<file path="src/rtl/uart_tx_fifo_if.sv">
// ============================================================================
//  Module   : uart_tx_fifo_if
//  Brief    : Byte valid/ready handshake into the UART transmit FIFO.
//  Revision : 1.0
// ============================================================================
`default_nettype none

interface uart_tx_fifo_if;
    logic [7:0] i_data;
    logic       i_valid;
    logic       o_ready;

    modport master (output i_data, output i_valid, input o_ready);
    modport slave  (input i_data, input i_valid, output o_ready);
endinterface

`default_nettype wire

</file>
<file path="src/rtl/uart_tx_fifo.sv">
// ============================================================================
//  Module   : uart_tx_fifo
//  Brief    : Buffered 8N1 UART transmitter with internal baud timing.
//  Revision : 1.0
// ============================================================================
`default_nettype none

module uart_tx_fifo #(
    parameter int CLKS_PER_BIT = 10417,
    parameter int FIFO_DEPTH   = 8,
    parameter int CNT_W        = 4
) (
    input  wire              clk,
    input  wire              reset,
    uart_tx_fifo_if.slave    s_in,
    output logic             o_txd,
    output logic             o_busy,
    output logic [CNT_W-1:0] o_fifo_count
);

    localparam int c_PTR_W  = $clog2(FIFO_DEPTH);
    localparam int c_BAUD_W = $clog2(CLKS_PER_BIT);

    localparam logic [c_BAUD_W-1:0] c_BAUD_LAST = c_BAUD_W'(CLKS_PER_BIT - 1);
    localparam logic [CNT_W-1:0]    c_FULL      = CNT_W'(FIFO_DEPTH);

    localparam logic [1:0] c_IDLE  = 2'd0;
    localparam logic [1:0] c_START = 2'd1;
    localparam logic [1:0] c_DATA  = 2'd2;
    localparam logic [1:0] c_STOP  = 2'd3;

    logic [1:0]          r_state;
    logic [1:0]          w_state_next;
    logic [c_BAUD_W-1:0] r_baud;
    logic [c_BAUD_W-1:0] w_baud_next;
    logic [2:0]          r_bit_idx;
    logic [2:0]          w_bit_idx_next;
    logic [7:0]          r_shift;
    logic [7:0]          w_shift_next;
    logic                r_txd;
    logic                w_txd_next;

    logic [7:0]          r_mem [FIFO_DEPTH];
    logic [c_PTR_W-1:0]  r_wr_ptr;
    logic [c_PTR_W-1:0]  r_rd_ptr;
    logic [CNT_W-1:0]    r_count;

    logic w_ready;
    logic w_push;
    logic w_pop;
    logic w_bit_end;

    // Ready looks only at the registered count, so a full FIFO stays
    // closed even on the cycle it pops.
    assign w_ready   = (r_count != c_FULL);
    assign w_push    = s_in.i_valid && w_ready;
    assign w_pop     = (r_state == c_IDLE) && (r_count != '0);
    assign w_bit_end = (r_baud == c_BAUD_LAST);

    assign s_in.o_ready = w_ready;
    assign o_txd        = r_txd;
    assign o_busy       = (r_state != c_IDLE) || (r_count != '0);
    assign o_fifo_count = r_count;

    always_ff @(posedge clk) begin
        if (reset) begin
            r_state <= c_IDLE;
        end else begin
            r_state <= w_state_next;
        end
    end

    always_comb begin
        w_state_next = r_state;
        case (r_state)
            c_IDLE:  if (w_pop)                           w_state_next = c_START;
            c_START: if (w_bit_end)                       w_state_next = c_DATA;
            c_DATA:  if (w_bit_end && r_bit_idx == 3'd7)  w_state_next = c_STOP;
            c_STOP:  if (w_bit_end)                       w_state_next = c_IDLE;
            default:                                      w_state_next = c_IDLE;
        endcase
    end

    always_comb begin
        w_baud_next    = w_bit_end ? '0 : r_baud + c_BAUD_W'(1);
        w_bit_idx_next = r_bit_idx;
        w_shift_next   = r_shift;
        case (r_state)
            c_IDLE: begin
                w_baud_next    = '0;
                w_bit_idx_next = 3'd0;
                if (w_pop) w_shift_next = r_mem[r_rd_ptr];
            end
            c_START: begin
                if (w_bit_end) w_bit_idx_next = 3'd0;
            end
            c_DATA: begin
                if (w_bit_end) begin
                    w_shift_next   = {1'b0, r_shift[7:1]};
                    w_bit_idx_next = r_bit_idx + 3'd1;
                end
            end
            default: begin
            end
        endcase

        // Line level is registered from the level the next state will drive.
        case (w_state_next)
            c_START: w_txd_next = 1'b0;
            c_DATA:  w_txd_next = w_shift_next[0];
            default: w_txd_next = 1'b1;
        endcase
    end

    always_ff @(posedge clk) begin
        if (reset) begin
            r_baud    <= '0;
            r_bit_idx <= 3'd0;
            r_shift   <= 8'd0;
            r_txd     <= 1'b1;
            r_wr_ptr  <= '0;
            r_rd_ptr  <= '0;
            r_count   <= '0;
        end else begin
            r_baud    <= w_baud_next;
            r_bit_idx <= w_bit_idx_next;
            r_shift   <= w_shift_next;
            r_txd     <= w_txd_next;
            if (w_push) r_wr_ptr <= r_wr_ptr + c_PTR_W'(1);
            if (w_pop)  r_rd_ptr <= r_rd_ptr + c_PTR_W'(1);
            case ({w_push, w_pop})
                2'b10:   r_count <= r_count + CNT_W'(1);
                2'b01:   r_count <= r_count - CNT_W'(1);
                default: r_count <= r_count;
            endcase
        end
    end

    always_ff @(posedge clk) begin
        if (w_push) r_mem[r_wr_ptr] <= s_in.i_data;
    end

endmodule

`default_nettype wire
</file>
<file path="src/flat_wrapper.sv">
// flat-port wrapper written by rule: the top's interface ports become plain ports
module uart_tx_fifo_flat 
#(
    parameter int CLKS_PER_BIT = 10417,
    parameter int FIFO_DEPTH   = 8,
    parameter int CNT_W        = 4
)
  (clk, reset, o_txd, o_busy, o_fifo_count, s_in_i_data, s_in_i_valid, s_in_o_ready);
  uart_tx_fifo_if s_in_i ();
  input  wire clk;
  input  wire reset;
  output logic o_txd;
  output logic o_busy;
  output logic [CNT_W-1:0] o_fifo_count;
  input wire logic [$bits(s_in_i.i_data)-1:0] s_in_i_data;
  input wire logic [$bits(s_in_i.i_valid)-1:0] s_in_i_valid;
  output wire logic [$bits(s_in_i.o_ready)-1:0] s_in_o_ready;
  assign s_in_i.i_data = s_in_i_data;
  assign s_in_i.i_valid = s_in_i_valid;
  assign s_in_o_ready = s_in_i.o_ready;
  uart_tx_fifo #(.CLKS_PER_BIT(CLKS_PER_BIT), .FIFO_DEPTH(FIFO_DEPTH), .CNT_W(CNT_W)) u_core (.clk(clk), .reset(reset), .s_in(s_in_i), .o_txd(o_txd), .o_busy(o_busy), .o_fifo_count(o_fifo_count));
endmodule
</file>
<file path="config.mk">
export PLATFORM = ihp-sg13g2
export DESIGN_NAME = uart_tx_fifo_flat
export DESIGN_NICKNAME = d
export VERILOG_FILES = /design/src/rtl/uart_tx_fifo_if.sv /design/src/rtl/uart_tx_fifo.sv /design/src/flat_wrapper.sv
export SDC_FILE = /design/constraint.sdc
export NUM_CORES = 1
export LEC_CHECK = 0
export BUFFER_PORTS_ARGS = -buffer_cell sg13g2_buf_2
export CAP_MARGIN = 10
export CORE_MARGIN = 18
export CORE_UTILIZATION = 60
export DETAILED_ROUTE_END_ITERATION = 7
export PLACE_DENSITY = 0.87
export SYNTH_ARGS = -nofsm -noshare
export SYNTH_HDL_FRONTEND = slang
export SYNTH_SLANG_ARGS = --single-unit
</file>
<file path="constraint.sdc">
create_clock -name clk -period 2.35 [get_ports clk]
set_clock_uncertainty 0.05 [all_clocks]
set_input_delay 0.3525 -clock clk [delete_from_list [all_inputs] [get_ports clk]]
set_output_delay 0.3525 -clock clk [all_outputs]
set_load 0.02 [all_outputs]
</file>
Word level (Yosys, flattened, before mapping)
Memories as Yosys holds them, arrays and structs flattened. A register that Yosys moved wholly into a read port is not among the register bits.
Cells that the tools add are included.
Widths: inputs -> output; s select.
{"block": "totals", "regBits": 38, "ram_bits": 64, "input_bits": 11, "elab_cells": 59, "n_memories": 1}
{"block": "op_classes", "addsub": 6, "eq_ne": 13, "muxes": 17, "n_reduce_logical": 13}
{"memory": "u_core.r_mem", "depth": 8, "width": 8, "rd": 1, "rd_ports_with_merged_regs": 1, "write_ports": 1, "line_no": "uart_tx_fifo.sv:43", "source": "logic [7:0] r_mem [FIFO_DEPTH];"}
{"operator": "$mux 8", "n": 2}
{"operator": "$pmux 8 s2", "n": 1}
{"operator": "$add 14x1->14 const B", "n": 1}
{"operator": "$eq 14x14->1 const B", "n": 1}
{"operator": "$mux 3", "n": 4}
{"operator": "$add 3x1->3 const B", "n": 3}
{"operator": "$pmux 3 s3", "n": 1}
{"operator": "$eq 2x2->1 const B", "n": 4}
{"operator": "$mux 2", "n": 4}
{"operator": "$pmux 2 s4", "n": 1}
{"operator": "$pmux 4 s2", "n": 1}
{"operator": "$eq 2x1->1 const B", "n": 3}
{"operator": "$ne 2x1->1 const B", "n": 3}
{"operator": "$reduce_and 3->1", "n": 2}
{"operator": "$reduce_bool 2->1", "n": 3}
{"operator": "$add 4x1->4 const B", "n": 1}
{"operator": "$ne 4x4->1 const B", "n": 1}
{"operator": "$reduce_bool 4->1", "n": 1}
{"operator": "$sub 4x1->4 const B", "n": 1}
{"operator": "$eq 3x3->1 const B", "n": 1}
{"operator": "$logic_and 1x1->1", "n": 3}
{"operator": "$reduce_bool 3->1", "n": 1}
{"operator": "$reduce_or 3->1", "n": 1}
{"operator": "$logic_not 2->1", "n": 1}
{"operator": "3 further kinds", "n": 4}

Depth between registers and ports, before layout
Gate-level depths: netlist of run 1.
{"block": "logic_depth", "ltp_word": 6, "ltp_mapped": 8, "ltp_nobuf": 5}

Least setup slack after synthesis of run 1
OpenSTA, ideal clock, no wires.
{"block": "synth_timing", "path_kind": "register to register", "startpoint": "reg u_core.r_count[1] (netlist: u_core.o_fifo_count[1])", "endpoint": "mem u_core.r_mem[7][0]", "setup_ns": 0.122, "arrival_ns": 1.117, "setup_slack_ns": 1.061, "path_stages_with_launch": 9, "path_buffers": 3, "period_less_slack_ns": 1.289, "path_cell_list": "dfrbpq_1 buf_16 nor2_1 nand2_1 and3_1 buf_2 nand3_1 buf_2 mux2_1"}
{"block": "synth_between", "elab_chain_cells": 4}
{"element": "start, declared", "line_no": "uart_tx_fifo.sv:46", "source": "logic [CNT_W-1:0] r_count;"}
{"element": "start signal, assigned", "line_no": "uart_tx_fifo.sv:132", "source": "2'b10: r_count <= r_count + CNT_W'(1);"}
{"element": "start signal, assigned", "line_no": "uart_tx_fifo.sv:133", "source": "2'b01: r_count <= r_count - CNT_W'(1);"}
{"element": "start signal, assigned", "line_no": "uart_tx_fifo.sv:134", "source": "default: r_count <= r_count;"}
{"element": "$ne 4x4->1", "line_no": "uart_tx_fifo.sv:55", "source": "assign w_ready = (r_count != c_FULL);"}
{"element": "via s_in_o_ready", "line_no": "flat_wrapper.sv:17", "source": "output wire logic [$bits(s_in_i.o_ready)-1:0] s_in_o_ready;"}
{"element": "$logic_and 1x1->1", "line_no": "uart_tx_fifo.sv:56", "source": "assign w_push = s_in.i_valid && w_ready;"}
{"element": "$mux 1", "line_no": "uart_tx_fifo.sv:140", "source": "if (w_push) r_mem[r_wr_ptr] <= s_in.i_data;"}
{"element": "$mux 1 (implied by the code)", "line_no": "uart_tx_fifo.sv:140"}
{"element": "end, declared", "line_no": "uart_tx_fifo.sv:43"}
The timed path passes the listed nets, and every way through them passes these cells.

Final worst setup path of run 1
{"block": "layout_timing", "startpoint": "reg u_core.r_count[0] (netlist: u_core.o_fifo_count[0])", "endpoint": "mem u_core.r_mem[5][6]"}
{"block": "layout_between", "elab_chain_cells": 4}
{"element": "$ne 4x4->1", "line_no": "uart_tx_fifo.sv:55"}
{"element": "$logic_and 1x1->1", "line_no": "uart_tx_fifo.sv:56"}
{"element": "$mux 1", "line_no": "uart_tx_fifo.sv:140"}
{"element": "$mux 1 (implied by the code)", "line_no": "uart_tx_fifo.sv:140"}
Every way passes these cells.

==> flow_metrics.tcl, run 1 <==
set metrics [dict create \
    cp_max_fo 8 \
    diodes 0 \
    die_w_um 161 \
    synth_top_cell_area_share_pct 54.8 \
    ir_worst_vdd_mv 3.78 \
    nWellTaps 0 \
    period_needed_ps 1730 \
    ctsHtreeMaxLevel 4 \
    drt_iter0_drc 138 \
    drt_wl_total_mm 13.7 \
    hpwl_mm 9.77 \
    multiInputGateArea_um2 3700 \
    synth_flop_cell "dfrbpq_1" \
    dr.pass1.iters 5 \
    maxCapViolCount 0 \
    hold_viol 0 \
    overflow 0 \
    ys_seq_area_share_pct 54.8 \
    avgRoutedWirePerCell_um 25.0 \
    grt_max_degree 17 \
    synth_area_leaders "dfrbpq_1, mux2_1, mux4_1, nor2_1, nand2_1" \
    ios 18 \
    register_area_um2 5140 \
    fin_nets 554 \
    synth_area_um2 9390 \
    violations "max-fanout violations" \
    cts_num_sinks 105 \
    yosysWarnings 1 \
    synth_cell_type_count 35 \
    grt_pass1_vias 3440 \
    hp-class "input pin to register" \
    tritoncts "done" \
    portBuffers 17 \
    drive_above_1_share_pct 7.12 \
    synthCells 424 \
    power_density_nw_per_um2 445 \
    drc 0 \
    cts_resized 0 \
    fmax_mhz 579 \
    clockBufferDepth 2 \
    area_growth_pct 10.8 \
    syn_avg_cell_area_um2 22.1 \
    ant_nets 0 \
    slew-limit-headroom_pct 74.0 \
    die_area_um2 26000 \
    cts_made_buffers 17 \
    path_clk_slew_ps 40 \
    grt_pass1_wl_mm 22.7 \
    gp_congestion 0.454 \
    cp.arrival_ps 1900 \
    tightestPinTransition_ps 651 \
    yosys.cell_count.top_type "dfrbpq_1" \
    crit_required_ps 2520 \
    placed_cells 524 \
    rows 32 \
    grt_antenna_before_repair 0 \
    drv_fanout 1 \
    grt.total_usage_pct 7.68 \
    initial_utilization_pct 62.2 \
    ys_ff_latch 105 \
    slew_viol_final 0 \
    cts-root-buf "buf_4" \
    status "complete, but fails checks" \
    design.core.area_um2 15100 \
    p_leak_nw 359 \
    startpoint_type "register" \
    synth_commonest_cells "dfrbpq_1, mux2_1, nor2_1, nand2_1, a21oi_1" \
    routed_via_density 5.93 \
    period_share_pct 73.6 \
    postCtsHoldBufs 0 \
    setup_viol 0 \
    fp.dieH_um 161 \
    postCtsSetupRepairBufs 0 \
    cp-end-kind "register" \
    setup_tns_ps 0 \
    synth_area_leader_cell "dfrbpq_1" \
    rsz0062_at_grt "false" \
    vias 3252 \
    fin_cells 548 \
    crit_type "register to register" \
    fill_cells 643 \
    clkLatencyLatePin_ps 340 \
]
[final timing paths]
kind	slack, ps	depth (start not counted)	start	endpoint
setup / recovery	620	6	u_core.o_fifo_count[0]	u_core.r_mem[5][6]
hold / removal	210	2	s_in_i_data[7]	u_core.r_mem[3][7]
setup reg to reg	620	6	u_core.o_fifo_count[0]	u_core.r_mem[5][6]
hold reg to reg	250	2	u_core.r_shift[7]	u_core.r_shift[7]
[layout by cell type, fill, tap and decap left out, types with 5 or more instances in the layout]
cell        n
mux4_1     16
nand3_1    14
inv_1      20
dfrbpq_1  105
tiehi     105
xor2_1     11
nor2_1     33
mux2_1     80
o21ai_1     6
and2_1      5
nand2b_1    8
buf_8      16
buf_2      17
buf_1      19
xnor2_1     9
a21oi_1    18
nand2_1    32
[power breakdown]
group | internal [mW] | switching, mW
Clock | 0.523 | 0.428
Sequential | 2.82 | 0.124
Combinational | 0.377 | 0.363
[layout make-up]
| class | count | share of cell area [%] |
|---|---|---|
| inverters | 13 | 0.680 |
| clock inverters | 7 | 0.366 |
| flip-flops and latches | 105 | 49.5 |
| clock buffers | 17 | 3.77 |
| tie cells | 105 | 7.33 |
| repair buffers | 36 | 2.81 |
| multi-input cells | 265 | 35.6 |
[state kept, by name, summed over array words and instances, names as in the netlist, named ones only]
signal               flops
u_core.o_fifo_count      4
u_core.o_txd             1
u_core.r_baud           14
u_core.r_bit_idx         3
u_core.r_mem            64
u_core.r_rd_ptr          3
u_core.r_shift           8
u_core.r_state           2
u_core.r_wr_ptr          3
[metrics by stage]
step | total power [mW] | util [%] | area (um^2) | hold slack (ps) | setup WS, ps
2_1_floorplan | 3.57 | - | 10100 | 228 | 1060
5_1_grt | 4.82 | 68.9 | 10400 | 187 | 476
3_5_place_dp | 3.70 | 66.1 | 9970 | 245 | 615
4_1_cts | 4.65 | 68.9 | 10400 | 191 | 580
3_3_place_gp | 3.67 | 66.1 | 9970 | 241 | 651
6_report | 4.63 | 68.9 | 10400 | 209 | 622
[kinds of logic (layout without fill, tap and decap cells)]
| family | count (synthesis) | count (layout) | share of synthesized area [%] |
|---|---|---|---|
| compound gates | 31 | 31 | 3.26 |
| flops | 105 | 105 | 54.8 |
| other cells | 1 | 105 | 0.0773 |
| simple gates | 118 | 118 | 11.1 |
| buf+inv | 53 | 73 | 5.72 |
| mux | 96 | 96 | 21.9 |
| xor+xnor | 20 | 20 | 3.09 |
[layer usage]
layer / track usage, % / routed length (um)
Metal2: 21.0 / 7720
Metal3: 10.9 / 5580
Metal4: 0 / 390
Metal5: 0 / 10
[worst max-delay path: stages, from the launching register on]
cell,delay [ps]
dfrbpq_1,220
buf_1,170
nor2b_1,70
nand2_1,60
and3_1,200
nand3b_1,560
mux2_1,260
Power figures use the tool's default switching activity.
==> inputs of run 2 (changes only) <==
--- a/config.mk
+++ b/config.mk
@@ -5,6 +5,7 @@
 export SDC_FILE = /design/constraint.sdc
 export NUM_CORES = 1
 export LEC_CHECK = 0
+export ABC_AREA = 1
 export BUFFER_PORTS_ARGS = -buffer_cell sg13g2_buf_2
 export CAP_MARGIN = 10
 export CORE_MARGIN = 18
==> constraint.sdc (replaced) <==
create_clock -name clk -period 1.7 [get_ports clk]
set_clock_uncertainty 0.05 [all_clocks]
set_input_delay 0.255 -clock clk [delete_from_list [all_inputs] [get_ports clk]]
set_output_delay 0.255 -clock clk [all_outputs]
set_load 0.02 [all_outputs]
==> run 2 against run 1 <==
  * The flow still finishes with violations (max-fanout violations)
  * Global-route usage grew 0.74 points
  * Design area up 0.38%
  * First-iteration DRC count is 120% higher
  * Synthesized area decreased by 3.7%
  * Worst hold slack got worse by 160 ps
  * Sequential power increased by 49%
  * Routed wire length increased by 9.6%
  * Combinational power increased by 97%
  * Setup slack worse by 440 ps
  * Critical path type unchanged
==> flow_metrics.tcl, run 2 <==
set metrics [dict create \
    drt_iter0_drc 302 \
    p_leak_nw 322 \
    tritoncts "done" \
    wl_metal4_um 822 \
    synthCells 577 \
    period_share_pct 89.2 \
    ios 18 \
    slew-limit-headroom_pct 89.4 \
    hold_viol 0 \
    regMostFlops "u_core.r_mem" \
    nWellTaps 0 \
    design.core.area_um2 14800 \
    placed_cell_area_um2 10000 \
    tightestPinTransition_ps 267 \
    yosys.cell_count.top_type "dfrbpq_1" \
    top_regs "u_core.r_mem (64), u_core.r_baud (14), u_core.r_shift (8)" \
    maxCapViolCount 0 \
    cts-root-buf "buf_4" \
    ctsHtreeMaxLevel 4 \
    grt_antenna_before_repair 0 \
    synth_flop_cell "dfrbpq_1" \
    pre_cts_slack_ps 216 \
    metal2_length_mm 8.28 \
    fin_nets 737 \
    overflow 0 \
    r2r-start "u_core.o_fifo_count[0]" \
    crit_buf_inv 3 \
    syn_avg_cell_area_um2 15.7 \
    cts_made_buffers 17 \
    avgRoutedWirePerCell_um 20.6 \
    period_needed_ps 1520 \
    fill_cells 707 \
    die_area_um2 25200 \
    fp.dieH_um 159 \
    critPathCapture "u_core.r_mem[3][5]" \
    startpoint_type "register" \
    fin_cells 731 \
    cp-end-kind "register" \
    yosysWarnings 1 \
    fin_area_um2 10400 \
    crit_required_ps 1850 \
    setup_ws_ps 183 \
    cts_resized 0 \
    cpPeakStageDelay_ps 230 \
    final_cell_mix "dfrbpq_1, tiehi, o21ai_1" \
    setup_viol 0 \
    power_mw 7.13 \
    critPathMostFrequentCell "inv_1" \
    routed_via_density 5.73 \
    vias 4187 \
    ir_worst_vdd_mv 12.6 \
    status "complete, but fails checks" \
    rows 32 \
    diodes 0 \
    power_density_nw_per_um2 683 \
    grt_max_degree 17 \
    synth_cell_type_count 26 \
    crit_family "simple AND/OR/NAND/NOR gates" \
    rsz0062_at_grt "false" \
    cp.arrival_ps 1660 \
    synth_top_cell_area_share_pct 56.8 \
    initial_utilization_pct 61.1 \
    startpoint "u_core.o_fifo_count[0]" \
    synth_area_leaders "dfrbpq_1, o21ai_1, nand2_1, a21oi_1, inv_1" \
    portBuffers 17 \
    r2r-end "u_core.r_mem[3][5]" \
    drt_wl_total_mm 15.0 \
    clock_power_share_pct 18.3 \
    synth_area_leader_cell "dfrbpq_1" \
    area_growth_pct 15.4 \
    postCtsHoldBufs 0 \
    ant_nets 0 \
    drive_above_1_share_pct 7.25 \
    drv_fanout 1 \
    largest_reg_flops 64 \
    hpwl_mm 11.7 \
    grt.total_usage_pct 8.42 \
    cp_cell_sequence "inv_1, nand3_1, nand2_1, nor2_1, inv_1, nor2_2, nand2_2, buf_1, o21ai_1" \
    r2r_cells 9 \
    fin_util_pct 70.5 \
    synth_commonest_cells "dfrbpq_1, o21ai_1, inv_1, nand2_1, nor2_1" \
    critical-path-slowest-cell "dfrbpq_1" \
    clkLatencyLatePin_ps 340 \
    dr.pass1.iters 5 \
    cts_num_sinks 105 \
    path_clk_slew_ps 40 \
    p_sw_share_pct 23.9 \
    slew_viol_final 0 \
    crit_type "register to register" \
    p_seq_share_pct 61.3 \
    ys_seq_area_share_pct 56.8 \
    r2r_slack_ps 180 \
    fmax_mhz 659 \
    ys_ff_latch 105 \
    p_sw_mw 1.71 \
    grt_pass1_vias 4038 \
    drc 0 \
    cp_max_fo 8 \
    gp_congestion 0.471 \
    violations "max-fanout violations" \
    synth_area_um2 9050 \
    die_w_um 159 \
    critical_path_depth 9 \
    placed_cells 707 \
    whs_ps 51.1 \
    postCtsSetupRepairBufs 0 \
    cell_internal_pwr_mw 5.43 \
    hp-class "input pin to register" \
    clockBufferDepth 2 \
    setup_tns_ps 0 \
    pwr-share-comb_pct 20.4 \
    wl_metal3_mm 5.92 \
    grt_pass1_wl_mm 24.9 \
]
## run 2: cell count changes after synthesis, sizes merged, moves of 14 or more
| cell | change |
|---|---|
| inv | +60 |
| buf | -15 |
| nor3 | +25 |
| nand3 | +14 |
| mux2 | -80 |
| o21ai | +83 |
| nor2 | +21 |
| nand2 | +43 |
| mux4 | -16 |
| a21oi | +32 |
## run 2: layer usage
metal / track usage (%) / vias to the layer above / part of all wire, %
Metal1: - / 2178 / -
Metal2: 23.9 / 1855 / 55
Metal3: 11.4 / 154 / 39
Metal4: 0.0179 / 0 / 5.5
Metal5: 0 / - / 0
## run 2: layout make-up
type,instances,area [um^2],area share [%]
repair buffers,51,405,3.87
clock buffers,17,392,3.75
flip-flops and latches,105,5140,49.3
clock inverters,7,38.1,0.365
tie cells,105,762,7.30
inverters,73,399,3.82
multi-input cells,373,3300,31.6
## run 2: worst min path at each step
stage / from / endpoint / slack (ps) / cells past startpoint
final: s_in_i_data[7] / u_core.r_mem[4][7] / 50 / 3
after global routing: s_in_i_data[7] / u_core.r_mem[4][7] / 20 / 3
after CTS: s_in_i_data[7] / u_core.r_mem[4][7] / 30 / 3
after detailed placement: u_core.r_mem[2][2] / u_core.r_mem[2][2] / 230 / 2
after global placement: u_core.r_baud[0] / u_core.r_baud[0] / 220 / 1
after floorplan: u_core.r_rd_ptr[2] / register / 210 / 1
## run 2: power by group through the flow
stage / sequential (mW) / combinational (mW) / clock (mW)
after CTS: 4.37 / 1.44 / 1.33
after floorplan: 4.35 / 1.05 / 0
after global routing: 4.42 / 1.64 / 1.43
after detailed placement: 4.41 / 1.43 / 0
after global placement: 4.38 / 1.35 / 0
final: 4.37 / 1.46 / 1.31
## run 2: tightest hold or removal path: stages
cell and delay (ps):
buf_2 60, nand2_1 40, o21ai_1 40
## run 2: cell families (layout without fill, tap and decap cells)
| logic type | count (synthesis) | after routing | share of synthesized area [%] |
|---|---|---|---|
| buf+inv | 98 | 148 | 6.58 |
| simple gates | 226 | 226 | 21.4 |
| flops | 105 | 105 | 56.8 |
| other cells | 1 | 105 | 0.0802 |
| compound gates | 146 | 146 | 14.9 |
| xor+xnor | 1 | 1 | 0.160 |
==> inputs of run 3 (changes only) <==
--- a/config.mk
+++ b/config.mk
@@ -6,8 +6,7 @@
 export NUM_CORES = 1
 export LEC_CHECK = 0
 export ABC_AREA = 1
-export BUFFER_PORTS_ARGS = -buffer_cell sg13g2_buf_2
-export CAP_MARGIN = 10
+export BUFFER_PORTS_ARGS = -buffer_cell sg13g2_buf_4
 export CORE_MARGIN = 18
 export CORE_UTILIZATION = 60
 export DETAILED_ROUTE_END_ITERATION = 7
==> run 3 against run 2 <==
  * The flow still finishes with violations (max-fanout violations)
  * Highest routed layer unchanged
  * Sequential power barely moved
  * Setup slack got worse by 2.7 ps
  * Combinational power barely moved
  * Design area rose by 0.94%
  * Sequential share of layout area fell by 0.46 points
  * Clock-buffer cell count did not move
  * Clock power barely moved
==> flow_metrics.tcl, run 3 (synthesis results as in run 2) <==
set metrics [dict create \
    drv_fanout 1 \
    crit_family "simple AND/OR/NAND/NOR gates" \
    p_leak_nw 321 \
    crit_required_ps 1850 \
    critical-path-slowest-cell "dfrbpq_1" \
    setup_tns_ps 0 \
    gp_congestion 0.472 \
    period_share_pct 89.4 \
    portBuffers 17 \
    rsz0062_at_grt "false" \
    tritoncts "done" \
    postCtsHoldBufs 0 \
    ant_nets 0 \
    dr.pass1.iters 4 \
    fin_util_pct 71.2 \
    status "complete, but fails checks" \
    drt_wl_total_mm 14.3 \
    cts-root-buf "buf_4" \
    crit_buf_inv 3 \
    fill_cells 682 \
    cp_max_fo 8 \
    postCtsSetupRepairBufs 0 \
    register_area_um2 5140 \
    rows 32 \
    tightestPinTransition_ps 286 \
    power_density_nw_per_um2 678 \
    startpoint_type "register" \
    cp-end-kind "register" \
    ctsHtreeMaxLevel 4 \
    cpPeakStageDelay_ps 240 \
    maxCapViolCount 0 \
    drive_above_1_share_pct 7.10 \
    nWellTaps 0 \
    routed_via_density 5.62 \
    slew_viol_final 0 \
    largest_reg_flops 64 \
    slew-limit-headroom_pct 88.6 \
    hpwl_mm 11.1 \
    cts_resized 0 \
    cp_cell_sequence "inv_1, nand3_1, nand2_1, inv_1, nand2_1, nor3_2, buf_1, nor2_1, a21oi_1" \
    grt_pass1_wl_mm 23.2 \
    cts_num_sinks 105 \
    path_clk_slew_ps 40 \
    fp.dieH_um 159 \
    initial_utilization_pct 61.1 \
    die_area_um2 25200 \
    diodes 0 \
    hp-class "input pin to register" \
    vias 4114 \
    period_needed_ps 1520 \
    final_cell_mix "dfrbpq_1, tiehi, o21ai_1" \
    violations "max-fanout violations" \
    fin_nets 738 \
    top_regs "u_core.r_mem (64), u_core.r_baud (14), u_core.r_shift (8)" \
    area_growth_pct 16.5 \
    drc 0 \
    setup_viol 0 \
    clkLatencyLatePin_ps 340 \
    grt_antenna_before_repair 0 \
    multiInputGateArea_um2 3300 \
    regMostFlops "u_core.r_mem" \
    cp.arrival_ps 1670 \
    hold_viol 0 \
    ir_worst_vdd_mv 12.0 \
    avgRoutedWirePerCell_um 19.5 \
    overflow 0 \
    ios 18 \
    grt.total_usage_pct 7.78 \
    grt_pass1_vias 3945 \
    design.core.area_um2 14800 \
    grt_max_degree 17 \
    die_w_um 159 \
    fmax_mhz 658 \
    drt_iter0_drc 263 \
    crit_type "register to register" \
    clockBufferDepth 2 \
    cts_made_buffers 17 \
]
-- run 3: cell count changes in the layout (fill, tap and decap cells not counted), sizes merged --
| cell | before | now |
|---|---|---|
| buf | 68 | 69 |
-- run 3: path summary, 6_finish.rpt --
check / slack, ps / depth (start not counted) / to / startpoint
min: 30 / 2 / u_core.r_state[1] / reset
min reg2reg: 230 / 1 / register / u_core.r_rd_ptr[2]
max: 180 / 9 / u_core.r_mem[0][4] / u_core.o_fifo_count[0]
max reg2reg: 180 / 9 / u_core.r_mem[0][4] / u_core.o_fifo_count[0]
-- run 3: cell type report --
cell class	count	share of cell area [%]
Clock buffer	17	3.72
Clock inverter	7	0.362
Inverter	73	3.79
Multi-Input combinational cell	373	31.3
Sequential cell	105	48.8
Tie cell	105	7.23
Timing Repair Buffer	52	4.77
-- run 3: stage by stage --
step | setup slack, ps | cell area (um^2) | total power, mW | hold slack, ps | instances
final | 180 | 10500 | 7.14 | 34.0 | 732
after global routing | 37.0 | 10500 | 7.48 | 16.1 | 732
after CTS | 216 | 10500 | 7.16 | 22.6 | 732
after detailed placement | 237 | 10100 | 5.86 | 229 | 708
after global placement | 340 | 10100 | 5.78 | 217 | 708
after floorplan | 342 | 9800 | 5.40 | 207 | 681
-- run 3: where the power goes --
| group | switching (mW) | internal, mW |
|---|---|---|
| registers | 0.224 | 4.15 |
| clock network | 0.571 | 0.723 |
| logic | 0.885 | 0.590 |
-- run 3: per-layer routing --
layer	global-route usage [%]	vias up	routed length, um
Metal5	0	-	0
Metal4	0.143	0	739
Metal3	11.3	139	5840
Metal2	20.8	1800	7700
Metal1	-	2175	-
